==> config.mk <==
export PLATFORM = ihp-sg13g2
export DESIGN_NAME = button_debouncer
export DESIGN_NICKNAME = d
export VERILOG_FILES = /design/src/rtl/button_debouncer.sv
export SDC_FILE = /design/constraint.sdc
export NUM_CORES = 1
export LEC_CHECK = 0
export ABC_AREA = 1
export BUFFER_PORTS_ARGS = -buffer_cell sg13g2_buf_4
export CAP_MARGIN = 20
export CORE_UTILIZATION = 60
export DETAILED_ROUTE_END_ITERATION = 7
export PLACE_DENSITY_LB_ADDON = 0.05
export SETUP_SLACK_MARGIN = 0.15
export SLEW_MARGIN = 5
export SYNTH_ARGS = -nofsm -noshare
export SYNTH_HDL_FRONTEND = slang
export SYNTH_SLANG_ARGS = --single-unit
==> constraint.sdc <==
create_clock -name clk -period 3.2 [get_ports clk]
set_input_delay 0.16 -clock clk [delete_from_list [all_inputs] [get_ports clk]]
set_output_delay 0.16 -clock clk [all_outputs]
set_load 0.005 [all_outputs]
==> src/rtl/button_debouncer.sv <==
// ---------------------------------------------------------------------------
// button_debouncer
//
// N-channel debouncer for board push-buttons and power/mode switches. Each
// channel is fully independent: it has its own 2-flop synchroniser, its own
// stability counter, one-cycle press/release strobes and (optionally) an
// auto-repeat strobe generator for held buttons. A channel that is bouncing
// never delays or disturbs any other channel.
//
// Parameters
//   WIDTH          number of independent channels (>= 1)
//   STABLE_CYCLES  consecutive synchronised samples that must differ from the
//                  current debounced level before it flips (>= 1)
//   REPEAT_EN      1 builds the auto-repeat logic, 0 ties btn_repeat low
//   REPEAT_DELAY   cycles from a press strobe to the first repeat strobe (>= 1)
//   REPEAT_RATE    cycles between successive repeat strobes (>= 1)
//
// Ports
//   clk          system clock, all logic on the rising edge
//   rst          synchronous active-high reset, overrides everything
//   btn_raw      asynchronous raw pad levels, one bit per channel
//   btn_stable   debounced level per channel
//   btn_press    one-cycle strobe on a debounced 0->1 transition
//   btn_release  one-cycle strobe on a debounced 1->0 transition
//   btn_repeat   one-cycle auto-repeat strobe while a button is held
//   any_press    OR of btn_press, registered in the same cycle as btn_press
//
// Timing: a clean raw edge first sampled at rising edge t shows up on
// btn_stable (and on the matching strobe) after rising edge t+1+STABLE_CYCLES,
// i.e. 2+STABLE_CYCLES cycles after the cycle in which the pad changed.
// ---------------------------------------------------------------------------
module button_debouncer #(
    parameter int WIDTH         = 5,
    parameter int STABLE_CYCLES = 233334,
    parameter int REPEAT_EN     = 0,
    parameter int REPEAT_DELAY  = 25000000,
    parameter int REPEAT_RATE   = 5000000
) (
    input  logic             clk,
    input  logic             rst,
    input  logic [WIDTH-1:0] btn_raw,
    output logic [WIDTH-1:0] btn_stable,
    output logic [WIDTH-1:0] btn_press,
    output logic [WIDTH-1:0] btn_release,
    output logic [WIDTH-1:0] btn_repeat,
    output logic             any_press
);

    // Stability counter only ever reaches STABLE_CYCLES-1, so it cannot wrap.
    localparam int SCW = $clog2(STABLE_CYCLES + 1);
    localparam logic [SCW-1:0] STAB_LAST = SCW'(STABLE_CYCLES - 1);

    typedef enum logic [1:0] {
        IDLE  = 2'd0,
        DELAY = 2'd1,
        RPT   = 2'd2
    } rpt_state_t;

    // -----------------------------------------------------------------------
    // Elaboration-time parameter checks
    // -----------------------------------------------------------------------
    if (WIDTH < 1) begin : g_bad_width
        $error("button_debouncer: WIDTH must be >= 1 (got %0d)", WIDTH);
    end
    if (STABLE_CYCLES < 1) begin : g_bad_stable
        $error("button_debouncer: STABLE_CYCLES must be >= 1 (got %0d)", STABLE_CYCLES);
    end
    if (REPEAT_DELAY < 1) begin : g_bad_delay
        $error("button_debouncer: REPEAT_DELAY must be >= 1 (got %0d)", REPEAT_DELAY);
    end
    if (REPEAT_RATE < 1) begin : g_bad_rate
        $error("button_debouncer: REPEAT_RATE must be >= 1 (got %0d)", REPEAT_RATE);
    end

    // -----------------------------------------------------------------------
    // Two-flop synchroniser; only sync0 is allowed to feed the debounce logic
    // -----------------------------------------------------------------------
    logic [WIDTH-1:0] sync1;
    logic [WIDTH-1:0] sync0;

    always_ff @(posedge clk) begin
        if (rst) begin
            sync1 <= '0;
            sync0 <= '0;
        end else begin
            sync1 <= btn_raw;
            sync0 <= sync1;
        end
    end

    // Per-channel flip events, valid in the cycle before the new level shows.
    logic [WIDTH-1:0] rise_evt;
    logic [WIDTH-1:0] fall_evt;

    // any_press is registered from the same events as btn_press so the two
    // line up exactly.
    always_ff @(posedge clk) begin
        if (rst) begin
            any_press <= 1'b0;
        end else begin
            any_press <= |rise_evt;
        end
    end

    // -----------------------------------------------------------------------
    // Per-channel debounce and auto-repeat
    // -----------------------------------------------------------------------
    for (genvar i = 0; i < WIDTH; i++) begin : g_ch

        logic [SCW-1:0] stab_cnt;
        logic [SCW-1:0] stab_cnt_nxt;
        logic           stable_q;
        logic           stable_nxt;
        logic           press_q;
        logic           release_q;
        logic           rise;
        logic           fall;

        // Any sample equal to the current level restarts the run, so only an
        // unbroken run of STABLE_CYCLES differing samples flips the level.
        always_comb begin
            stab_cnt_nxt = stab_cnt;
            stable_nxt   = stable_q;
            rise         = 1'b0;
            fall         = 1'b0;
            if (sync0[i] == stable_q) begin
                stab_cnt_nxt = '0;
            end else if (stab_cnt == STAB_LAST) begin
                stab_cnt_nxt = '0;
                stable_nxt   = sync0[i];
                rise         = sync0[i];
                fall         = ~sync0[i];
            end else begin
                stab_cnt_nxt = stab_cnt + SCW'(1);
            end
        end

        always_ff @(posedge clk) begin
            if (rst) begin
                stab_cnt  <= '0;
                stable_q  <= 1'b0;
                press_q   <= 1'b0;
                release_q <= 1'b0;
            end else begin
                stab_cnt  <= stab_cnt_nxt;
                stable_q  <= stable_nxt;
                press_q   <= rise;
                release_q <= fall;
            end
        end

        assign rise_evt[i]    = rise;
        assign fall_evt[i]    = fall;
        assign btn_stable[i]  = stable_q;
        assign btn_press[i]   = press_q;
        assign btn_release[i] = release_q;

        if (REPEAT_EN != 0) begin : g_rpt

            localparam int HOLD_MAX = (REPEAT_DELAY > REPEAT_RATE) ? REPEAT_DELAY : REPEAT_RATE;
            localparam int HCW      = $clog2(HOLD_MAX + 1);
            localparam logic [HCW-1:0] DELAY_LAST = HCW'(REPEAT_DELAY - 1);
            localparam logic [HCW-1:0] RATE_LAST  = HCW'(REPEAT_RATE - 1);

            rpt_state_t     state_q;
            rpt_state_t     state_nxt;
            logic [HCW-1:0] hold_cnt;
            logic [HCW-1:0] hold_cnt_nxt;
            logic           rpt_q;
            logic           rpt_nxt;

            always_ff @(posedge clk) begin
                if (rst) begin
                    state_q  <= IDLE;
                    hold_cnt <= '0;
                    rpt_q    <= 1'b0;
                end else begin
                    state_q  <= state_nxt;
                    hold_cnt <= hold_cnt_nxt;
                    rpt_q    <= rpt_nxt;
                end
            end

            // hold_cnt holds the number of cycles since the last press or
            // repeat strobe; the strobe is registered, so it is raised when
            // the count is one short of the target. The falling event is
            // taken before it is registered so that the FSM is already idle
            // (and silent) in the cycle the release strobe appears.
            always_comb begin
                state_nxt    = state_q;
                hold_cnt_nxt = hold_cnt;
                rpt_nxt      = 1'b0;
                if (fall) begin
                    state_nxt    = IDLE;
                    hold_cnt_nxt = '0;
                end else begin
                    case (state_q)
                        IDLE: begin
                            if (press_q) begin
                                if (DELAY_LAST == '0) begin
                                    // Delay of one: first repeat right after the press.
                                    rpt_nxt      = 1'b1;
                                    state_nxt    = RPT;
                                    hold_cnt_nxt = '0;
                                end else begin
                                    state_nxt    = DELAY;
                                    hold_cnt_nxt = HCW'(1);
                                end
                            end
                        end
                        DELAY: begin
                            if (hold_cnt == DELAY_LAST) begin
                                rpt_nxt      = 1'b1;
                                state_nxt    = RPT;
                                hold_cnt_nxt = '0;
                            end else begin
                                hold_cnt_nxt = hold_cnt + HCW'(1);
                            end
                        end
                        RPT: begin
                            if (hold_cnt == RATE_LAST) begin
                                rpt_nxt      = 1'b1;
                                hold_cnt_nxt = '0;
                            end else begin
                                hold_cnt_nxt = hold_cnt + HCW'(1);
                            end
                        end
                        default: begin
                            state_nxt    = IDLE;
                            hold_cnt_nxt = '0;
                        end
                    endcase
                end
            end

            assign btn_repeat[i] = rpt_q;

        end else begin : g_no_rpt
            assign btn_repeat[i] = 1'b0;
        end
    end

endmodule

==> impl_metrics.env, run 1 <==
export IMPL_cts_tree="done"
export IMPL_via_per_inst=5.10
export IMPL_place_congestion=0.491
export IMPL_grt_pass1_vias=4034
export IMPL_ys_warn_count=1
export IMPL_avgSynthCellArea_um2=16.0
export IMPL_clockBufferDepth=3
export IMPL_slowest_delay_ns=0.33
export IMPL_track_usage=0.0745
export IMPL_ys_flop_type="dfrbpq_1"
export IMPL_path_cells="inv_1 > nand4_1 > nor2_1 > nand2_1 > nor4_1 > nand3b_1 > buf_1 > buf_1 > nor3_1"
export IMPL_ios=28
export IMPL_clock_latency_ns=0.42
export IMPL_drv_slew=0
export IMPL_portBuffers=22
export IMPL_initial_core_util=0.615
export IMPL_area_growth_syn_to_layout_pct=21.1
export IMPL_final_setup_tns_ns=0
export IMPL_synth_seq_cells=116
export IMPL_numClockSinks=116
export IMPL_period_share=0.516
export IMPL_antenna_found_initial=0
export IMPL_drc=0
export IMPL_htree_levels=5
export IMPL_root_buffer="buf_4"
export IMPL_netSwitchingFraction=0.144
export IMPL_pwr_share_comb=0.013
export IMPL_cap_violations=0
export IMPL_layout_cells_non_filler=796
export IMPL_leakage_uw=0.313
export IMPL_path_buf_inv=3
export IMPL_synth_top_area_frac=0.584
export IMPL_fin_ws_ns=1.55
export IMPL_path_delay_family="simple AND/OR/NAND/NOR gates"
export IMPL_drive_gt1_frac=0.127
export IMPL_path_common_cell="buf_1"
export IMPL_core_area_mm2=0.0158
export IMPL_critPathLaunchType="flip-flop"
export IMPL_fin_crit_ns=1.65
export IMPL_ant_nets=0
export IMPL_critPathKind="flip-flop to flip-flop"
export IMPL_rsz0062_at_grt="false"
export IMPL_drt_wl_total_um=13600
export IMPL_finalClockSkew_ns=0.00807
export IMPL_synthTopCellsByArea="dfrbpq_1, nor2_1, nor3_1"
export IMPL_core_rowCount=33
export IMPL_synth_cell_type_count=28
export IMPL_path_max_fanout=7
export IMPL_vdd_drop_max_uv=5410
export IMPL_antenna_cells=0
export IMPL_yosysMostFrequentCell="dfrbpq_1"
export IMPL_cts_buffers=49
export IMPL_hold_path_class="input port to flip-flop"
export IMPL_nWellTaps=0
export IMPL_critPathSlowestCell="nor4_1"
export IMPL_syn_area_mm2=0.00973
export IMPL_vias=4059
export IMPL_finalNetCount=793
export IMPL_place_ws_ns=1.56
export IMPL_outcome="complete, but fails checks"
export IMPL_power_share_clock=0.369
export IMPL_post_cts_setup_buffers=0
export IMPL_die_x_um=162
export IMPL_drv_fanout=1
export IMPL_firstDrtPassIters=4
export IMPL_worstSetupEndpointType="flip-flop"
export IMPL_drtIter0Drc=172
export IMPL_p_switching_uw=460
export IMPL_fmax_mhz=605
export IMPL_setup_viol=0
export IMPL_power_density_mw_per_mm2=271
export IMPL_dp_hpwl_um=10000
export IMPL_slew_headroom=0.838
export IMPL_syn_inst=607
export IMPL_die_h_um=162
export IMPL_required_ns=3.50
export IMPL_die_area_mm2=0.0263
export IMPL_seq_power_share=0.617
export IMPL_hold_slack_ns=0.0188
export IMPL_wire_per_inst_um=17.1
export IMPL_tightest_slew_ns=0.406
export IMPL_grt_pass1_wl_um=23300
export IMPL_p_int_uw=2730
export IMPL_synth_area_leader_cell="dfrbpq_1"
export IMPL_cp_arrival_ns=1.95
export IMPL_dp_cells=730
export IMPL_grt_ovfl_total=0
export IMPL_clk_pin_slew_ns=0.03
export IMPL_synthTopCellsByCount="dfrbpq_1, nor2_1, inv_1"
export IMPL_violations="fanout limit"
export IMPL_ys_seq_area_frac=0.584
export IMPL_hold_viol=0
export IMPL_grt_max_degree=17
-- layout make-up --
type / instances / area, um^2
flip-flops and latches: 116 / 5680
fillers: 695 / 4030
multi-input cells: 378 / 3350
tie cells: 121 / 878
clock buffers: 49 / 856
repair buffers: 38 / 481
inverters: 82 / 459
clock inverters: 12 / 65.3
-- metrics by stage --
step           instance area, um^2  power (uW)   util
2_1_floorplan                10600        2020      -
3_3_place_gp                 10800        2030  0.681
3_5_place_dp                 10800        2030  0.681
4_1_cts                      11800        3210  0.745
5_1_grt                      11800        3300  0.745
6_report                     11800        3190  0.745
-- cell usage in the layout (no fill, tap or decap), types with 6 or more instances in the layout --
cell type and n:
nand4_1 11, nor2b_1 24, nand3_1 19, nand2b_1 9
buf_8 16, nor2_1 100, nand2_1 62, and2_1 6
nor3_2 9, nor3_1 76, buf_4 55, dfrbpq_1 116
buf_1 11, inv_1 93, tiehi 116, nor4_1 8
o21ai_1 8, nor2b_2 9, a21oi_1 13
-- layer usage --
metal | vias up | global-route usage | routed length (um)
Metal5 | - | 0 | 0
Metal4 | 0 | 0 | 366
Metal3 | 84 | 0.110 | 5450
Metal2 | 1717 | 0.198 | 7770
Metal1 | 2258 | - | -
-- state kept, by name, indices dropped and copies added (netlist names) --
| register | cells |
|---|---|
| any_press | 1 |
| sync0 | 5 |
| g_ch.stable_q | 5 |
| g_ch.stab_cnt | 90 |
| g_ch.release_q | 5 |
| sync1 | 5 |
| g_ch.press_q | 5 |
-- worst reg2reg max path: stages, from the launching register on --
cell and delay (ns):
dfrbpq_1 0.18, inv_1 0.10, nand4_1 0.14, nor2_1 0.09
nand2_1 0.06, nor4_1 0.33, nand3b_1 0.23, buf_1 0.16
buf_1 0.17, nor3_1 0.07
-- repair_timing --
| action | CTS | global route |
|---|---|---|
| setup endpoints to repair | 0 | 0 |
| hold endpoints to repair | 5 | 0 |
| hold buffers | 5 | 0 |
| resized for setup | 0 | 0 |
-- worst paths after layout --
kind              cells past startpoint  slack (ns)                            start                               to
hold reg to reg                       1        0.26              sync1[1]$_SDFF_PP0_              sync0[1]$_SDFF_PP0_
hold / removal                        4        0.02                              rst    g_ch[0].stable_q$_SDFFE_PP0P_
setup reg to reg                      9        1.55  g_ch[3].stab_cnt[14]$_SDFF_PP0_  g_ch[3].stab_cnt[13]$_SDFF_PP0_
setup / recovery                      9        1.55  g_ch[3].stab_cnt[14]$_SDFF_PP0_  g_ch[3].stab_cnt[13]$_SDFF_PP0_
-- logic make-up after synthesis --
kind of cell	after synthesis	synth area share
AND/OR/NAND/NOR	351	0.316
flip-flops	116	0.584
buffers and inverters	111	0.0696
AO/OA/AOI/OAI	21	0.0196
XOR/XNOR	6	0.00896
other	2	0.00149
-- power by group through the flow --
stage                     registers [uW]  clock network (uW)  logic (uW)
after floorplan                     1990                   0        28.5
after global placement              1990                   0        34.4
after detailed placement            1990                   0        34.8
after CTS                           1970                1200        38.8
after global routing                1970                1280        48.3
final                               1970                1180        41.9
Note: power is estimated with default switching activity, not from simulation.
==> run 2: changes to the inputs <==
- ABC_AREA: 1 -> 0
- clock period: 3.2 -> 1.62 ns (I/O delays scaled with it)
==> impl_metrics.env, run 2 <==
export IMPL_outcome="complete, but fails checks"
export IMPL_violations="fanout limit"
export IMPL_drv_fanout=1
export IMPL_grt_ovfl_total=0
export IMPL_synth_cell_type_count=31
export IMPL_die_x_um=165
export IMPL_hold_slack_ns=0.182
export IMPL_htree_levels=5
export IMPL_vdd_drop_max_uv=5580
export IMPL_critPathLaunchType="flip-flop"
export IMPL_synth_top_area_frac=0.563
export IMPL_layout_common_cells="dfrbpq_1, tiehi, nor2_1"
export IMPL_grt_pass1_vias=3933
export IMPL_portBuffers=22
export IMPL_die_h_um=165
export IMPL_fin_crit_ns=1.36
export IMPL_grt_pass1_wl_um=23600
export IMPL_p_switching_uw=940
export IMPL_track_usage=0.0746
export IMPL_ys_flop_type="dfrbpq_1"
export IMPL_root_buffer="buf_4"
export IMPL_die_area_mm2=0.0271
export IMPL_hold_path_class="input port to flip-flop"
export IMPL_core_rowCount=33
export IMPL_regMostFlops="g_ch.stab_cnt"
export IMPL_pwr_share_comb=0.014
export IMPL_initial_core_util=0.627
export IMPL_power_density_mw_per_mm2=527
export IMPL_synthTopCellsByCount="dfrbpq_1, nor2_1, xor2_1"
export IMPL_finalNetCount=738
export IMPL_final_setup_tns_ns=0
export IMPL_p_int_uw=5400
export IMPL_clk_pin_slew_ns=0.04
export IMPL_largest_register_ffs=90
export IMPL_cp_arrival_ns=1.66
export IMPL_nWellTaps=0
export IMPL_ys_warn_count=1
export IMPL_wl_metal4_um=252
export IMPL_cap_violations=0
export IMPL_area_growth_syn_to_layout_pct=19.1
export IMPL_place_congestion=0.474
export IMPL_grt_max_degree=17
export IMPL_fin_util=0.747
export IMPL_synth_area_leader_cell="dfrbpq_1"
export IMPL_finalClockSkew_ns=0.00939
export IMPL_seq_power_share=0.614
export IMPL_numClockSinks=116
export IMPL_period_share=0.842
export IMPL_syn_area_mm2=0.0101
export IMPL_wirelength_metal2_um=8160
export IMPL_slew_headroom=0.845
export IMPL_leakage_uw=0.319
export IMPL_via_per_inst=5.21
export IMPL_drc=0
export IMPL_ios=28
export IMPL_ant_nets=0
export IMPL_clockBufferDepth=3
export IMPL_yosysMostFrequentCell="dfrbpq_1"
export IMPL_drt_wl_total_um=14100
export IMPL_cts_tree="done"
export IMPL_critPathKind="flip-flop to flip-flop"
export IMPL_cts_buffers=49
export IMPL_dr_wl_metal3_um=5650
export IMPL_fmax_mhz=733
export IMPL_synth_seq_cells=116
export IMPL_avgSynthCellArea_um2=18.2
export IMPL_netSwitchingFraction=0.148
export IMPL_clock_latency_ns=0.42
export IMPL_antenna_cells=0
export IMPL_required_ns=1.92
export IMPL_dp_hpwl_um=9990
export IMPL_synthTopCellsByArea="dfrbpq_1, nor2_1, xor2_1"
export IMPL_rsz0062_at_grt="false"
export IMPL_power_share_clock=0.372
export IMPL_path_max_fanout=5
export IMPL_wire_per_inst_um=19.0
export IMPL_tightest_slew_ns=0.388
export IMPL_drive_gt1_frac=0.109
export IMPL_setup_viol=0
export IMPL_core_area_mm2=0.0161
export IMPL_ys_seq_area_frac=0.563
export IMPL_antenna_found_initial=0
export IMPL_syn_inst=556
export IMPL_vias=3858
export IMPL_hold_viol=0
export IMPL_drv_slew=0
export IMPL_drtIter0Drc=229
export IMPL_firstDrtPassIters=4
export IMPL_worstSetupEndpointType="flip-flop"
run 2: cell count changes after synthesis, moves of 7 or more:
| cell | change |
|---|---|
| a21oi_1 | -7 |
| and4_1 | +8 |
| buf_1 | +7 |
| inv_1 | -64 |
| nand2_1 | -28 |
| nand4_1 | +14 |
| nor2b_2 | -9 |
| nor3_1 | -57 |
| o21ai_1 | -8 |
| xnor2_1 | +40 |
| xor2_1 | +40 |
run 2: path summary, 6_finish.rpt:
check                                       from                               to  slack, ns  depth (start not counted)
setup reg to reg  g_ch[2].stab_cnt[1]$_SDFF_PP0_  g_ch[2].stab_cnt[11]$_SDFF_PP0_       0.26                          5
hold reg to reg              sync1[2]$_SDFF_PP0_              sync0[2]$_SDFF_PP0_       0.26                          1
setup / recovery  g_ch[2].stab_cnt[1]$_SDFF_PP0_  g_ch[2].stab_cnt[11]$_SDFF_PP0_       0.26                          5
hold / removal                               rst    g_ch[2].stable_q$_SDFFE_PP0P_       0.18                          3
run 2: routing by layer:
layer,share of wire,up-vias,GRT usage
Metal1,-,2135,-
Metal2,0.58,1676,0.202
Metal3,0.40,47,0.107
Metal4,0.018,0,0
Metal5,0,-,0
run 2: power groups by stage:
stage | combinational [uW] | sequential [uW] | clock (uW)
final | 87.5 | 3890 | 2360
after floorplan | 67.4 | 3930 | 0
after global placement | 71.0 | 3930 | 0
after global routing | 99.0 | 3890 | 2550
after CTS | 81.2 | 3890 | 2390
after detailed placement | 71.8 | 3930 | 0
run 2: cells by family after synthesis:
| kind of cell | Yosys count | share of synthesized area |
|---|---|---|
| buffers and inverters | 61 | 0.0526 |
| AOI/OAI and AO/OA | 8 | 0.00790 |
| other | 2 | 0.00144 |
| DFF | 116 | 0.563 |
| and+or+nand+nor | 279 | 0.245 |
| xor gates and xnor gates | 86 | 0.124 |
| muxes | 4 | 0.00719 |
run 2: what timing repair did:
item	4_1_cts	5_1_grt
gates resized for setup	0	1
setup buffers	0	6
endpoints found under the setup margin	0	44
hold endpoints to repair	22	0
hold buffers	6	0
run 2: worst max-delay path, stage by stage (launching register included):
cell and delay [ns]:
dfrbpq_1 0.24, nand4_1 0.27, nor3_1 0.34, nand4_1 0.21, xor2_1 0.14, nor2_1 0.06
run 2: metrics by stage:
stage,instance area [um^2],setup WS [ns],std cells,total power (uW)
finish,12000,0.256,741,6340
floorplan,11000,0.445,675,4000
global placement,11000,0.254,668,4000
CTS,12000,0.215,735,6370
global route,12000,0.156,741,6540
detailed placement,11000,0.233,668,4010
run 2: area by class of cell:
class / instances / area (um^2)
Clock buffer: 49 / 856
Sequential cell: 116 / 5680
Clock inverter: 12 / 65.3
Tie cell: 121 / 878
Fill cell: 685 / 4080
Multi-Input combinational cell: 377 / 3880
Inverter: 17 / 92.5
Timing Repair Buffer: 49 / 572
==> run 3: changes to the inputs <==
- ABC_AREA: 0 -> 1
- clock period: 1.62 -> 1.4 ns (I/O delays scaled with it)
==> impl_metrics.env, run 3 (same netlist as run 1, synthesis figures left out) <==
export IMPL_outcome="complete, but fails checks"
export IMPL_violations="fanout limit, setup timing"
export IMPL_numClockSinks=116
export IMPL_htree_levels=5
export IMPL_layout_common_cells="buf_1, tiehi, dfrbpq_1"
export IMPL_grt_pass1_wl_um=26200
export IMPL_hold_path_end="sync1[2]$_SDFF_PP0_"
export IMPL_hold_viol=0
export IMPL_critPathKind="flip-flop to flip-flop"
export IMPL_fillers=481
export IMPL_whs_path_depth=3
export IMPL_slowest_delay_ns=0.20
export IMPL_vias=5175
export IMPL_cts_tree="done"
export IMPL_firstDrtPassIters=4
export IMPL_drv_fanout=1
export IMPL_nWellTaps=0
export IMPL_fmax_mhz=666
export IMPL_ant_nets=0
export IMPL_die_x_um=162
export IMPL_critPathSlowestCell="dfrbpq_2"
export IMPL_drc=0
export IMPL_multi_input_area_mm2=0.00392
export IMPL_drv_slew=0
export IMPL_hold_slack_ns=0.189
export IMPL_antenna_found_initial=0
export IMPL_place_congestion=0.498
export IMPL_drtIter0Drc=357
export IMPL_required_ns=1.69
export IMPL_final_common_cell="buf_1"
export IMPL_layout_cells_non_filler=952
export IMPL_drive_gt1_frac=0.292
export IMPL_regToRegSetupSlack_ns=-0.10
export IMPL_fin_util=0.874
export IMPL_drt_wl_total_um=20400
export IMPL_rr_startpoint="g_ch[0].stab_cnt[0]$_SDFF_PP0_"
export IMPL_initial_core_util=0.615
export IMPL_critPathLaunchType="flip-flop"
export IMPL_portBuffers=22
export IMPL_reg2reg_depth=17
export IMPL_hold_path_class="input port to flip-flop"
export IMPL_clockBufferDepth=3
export IMPL_ios=28
export IMPL_wire_per_inst_um=21.5
export IMPL_track_usage=0.0835
export IMPL_clk_pin_slew_ns=0.04
export IMPL_root_buffer="buf_4"
export IMPL_area_growth_syn_to_layout_pct=42.1
export IMPL_via_per_inst=5.44
export IMPL_cap_violations=0
export IMPL_finalNetCount=948
export IMPL_vdd_drop_max_uv=11400
export IMPL_grt_pass1_vias=4552
export IMPL_die_area_mm2=0.0263
export IMPL_regArea_mm2=0.00572
export IMPL_clock_latency_ns=0.42
export IMPL_tightest_slew_ns=0.220
export IMPL_fin_crit_ns=1.50
export IMPL_regMostFlops="g_ch.stab_cnt"
export IMPL_core_area_mm2=0.0158
export IMPL_path_cells="nand2_2 > buf_1 > buf_1 > buf_1 > buf_1 > buf_1 > buf_1 > buf_1 > buf_1 > buf_1 > buf_1 > buf_1 > buf_1 > buf_1 > inv_2 > nor2_2 > nor3_2"
export IMPL_min_from="btn_raw[2]"
export IMPL_setup_viol=3
export IMPL_antenna_cells=0
export IMPL_power_density_mw_per_mm2=538
export IMPL_path_common_cell="buf_1"
export IMPL_path_max_fanout=3
export IMPL_cp_arrival_ns=1.80
export IMPL_core_rowCount=33
export IMPL_rsz0062_at_grt="true"
export IMPL_largest_register_ffs=90
export IMPL_grt_ovfl_total=0
export IMPL_leakage_uw=0.233
export IMPL_reg2reg_to="g_ch[0].stab_cnt[2]$_SDFF_PP0_"
export IMPL_grt_max_degree=17
export IMPL_slew_headroom=0.912
export IMPL_worstSetupEndpointType="flip-flop"
export IMPL_finalClockSkew_ns=0.0113
export IMPL_dp_hpwl_um=10000
export IMPL_die_h_um=162
export IMPL_dp_cells=748
export IMPL_cts_buffers=49
export IMPL_fin_ws_ns=-0.100
export IMPL_period_share=1.07
==> run 3: repair_timing <==
action | 4_1_cts | 5_1_grt
setup endpoints to repair | 55 | 98
hold buffers | 10 | 0
cloned | 0 | 0
resized for setup | 25 | 153
pin swaps | 21 | 63
setup buffers | 59 | 73
endpoints found under the hold margin | 9 | 0
==> run 3: final cells by class <==
class / count / share of cell area
multi-input cells: 378 / 0.284
repair buffers: 193 / 0.134
clock inverters: 12 / 0.00473
inverters: 82 / 0.0373
tie cells: 121 / 0.0635
clock buffers: 50 / 0.0625
flip-flops and latches: 116 / 0.414
==> run 3: power breakdown <==
group	total (uW)	internal, uW	switching (uW)
clock network	2790	1730	1060
registers	4510	4500	7.40
logic	139	53.1	85.6
==> run 3: worst max path at each step <==
stage,startpoint,to,slack (ns),cells past startpoint
after floorplan,g_ch[4].stab_cnt[2]$_SDFF_PP0_,g_ch[4].stab_cnt[16]$_SDFF_PP0_,0.10,9
after global placement,g_ch[2].stab_cnt[0]$_SDFF_PP0_,g_ch[2].stab_cnt[16]$_SDFF_PP0_,0.08,13
after detailed placement,g_ch[0].stab_cnt[0]$_SDFF_PP0_,g_ch[0].stab_cnt[17]$_SDFF_PP0_,-0.02,14
after CTS,g_ch[1].stab_cnt[0]$_SDFF_PP0_,g_ch[1].stab_cnt[17]$_SDFF_PP0_,0.07,10
after global routing,g_ch[0].stab_cnt[0]$_SDFF_PP0_,g_ch[0].stab_cnt[2]$_SDFF_PP0_,-0.18,17
final,g_ch[0].stab_cnt[0]$_SDFF_PP0_,g_ch[0].stab_cnt[2]$_SDFF_PP0_,-0.10,17
==> run 3: layer usage <==
layer   up-vias  wire length [um]  track usage  share of wire
Metal3      238              6960        0.119           0.34
Metal1     2581                 -            -              -
Metal5        -                 0            0              0
Metal2     2356             11900        0.224           0.58
Metal4        0              1570      0.00414          0.077
==> run 3: metrics by stage <==
step / area (um^2) / setup WS [ns] / power (uW) / setup TNS [ns]
floorplan: 10600 / 0.100 / 4620 / 0
global placement: 10900 / 0.0823 / 4630 / 0
detailed placement: 10900 / -0.0206 / 4640 / -0.0322
CTS: 12600 / 0.0728 / 7370 / 0
global route: 13800 / -0.179 / 7650 / -1.40
finish: 13800 / -0.100 / 7430 / -0.221
==> run 3: worst max-delay path, delay by kind of cell (launching register included) <==
family / cells / cell delay (ns)
buffers and inverters: 14 / 0.96
AND/OR/NAND/NOR: 3 / 0.21
flip-flops: 1 / 0.20
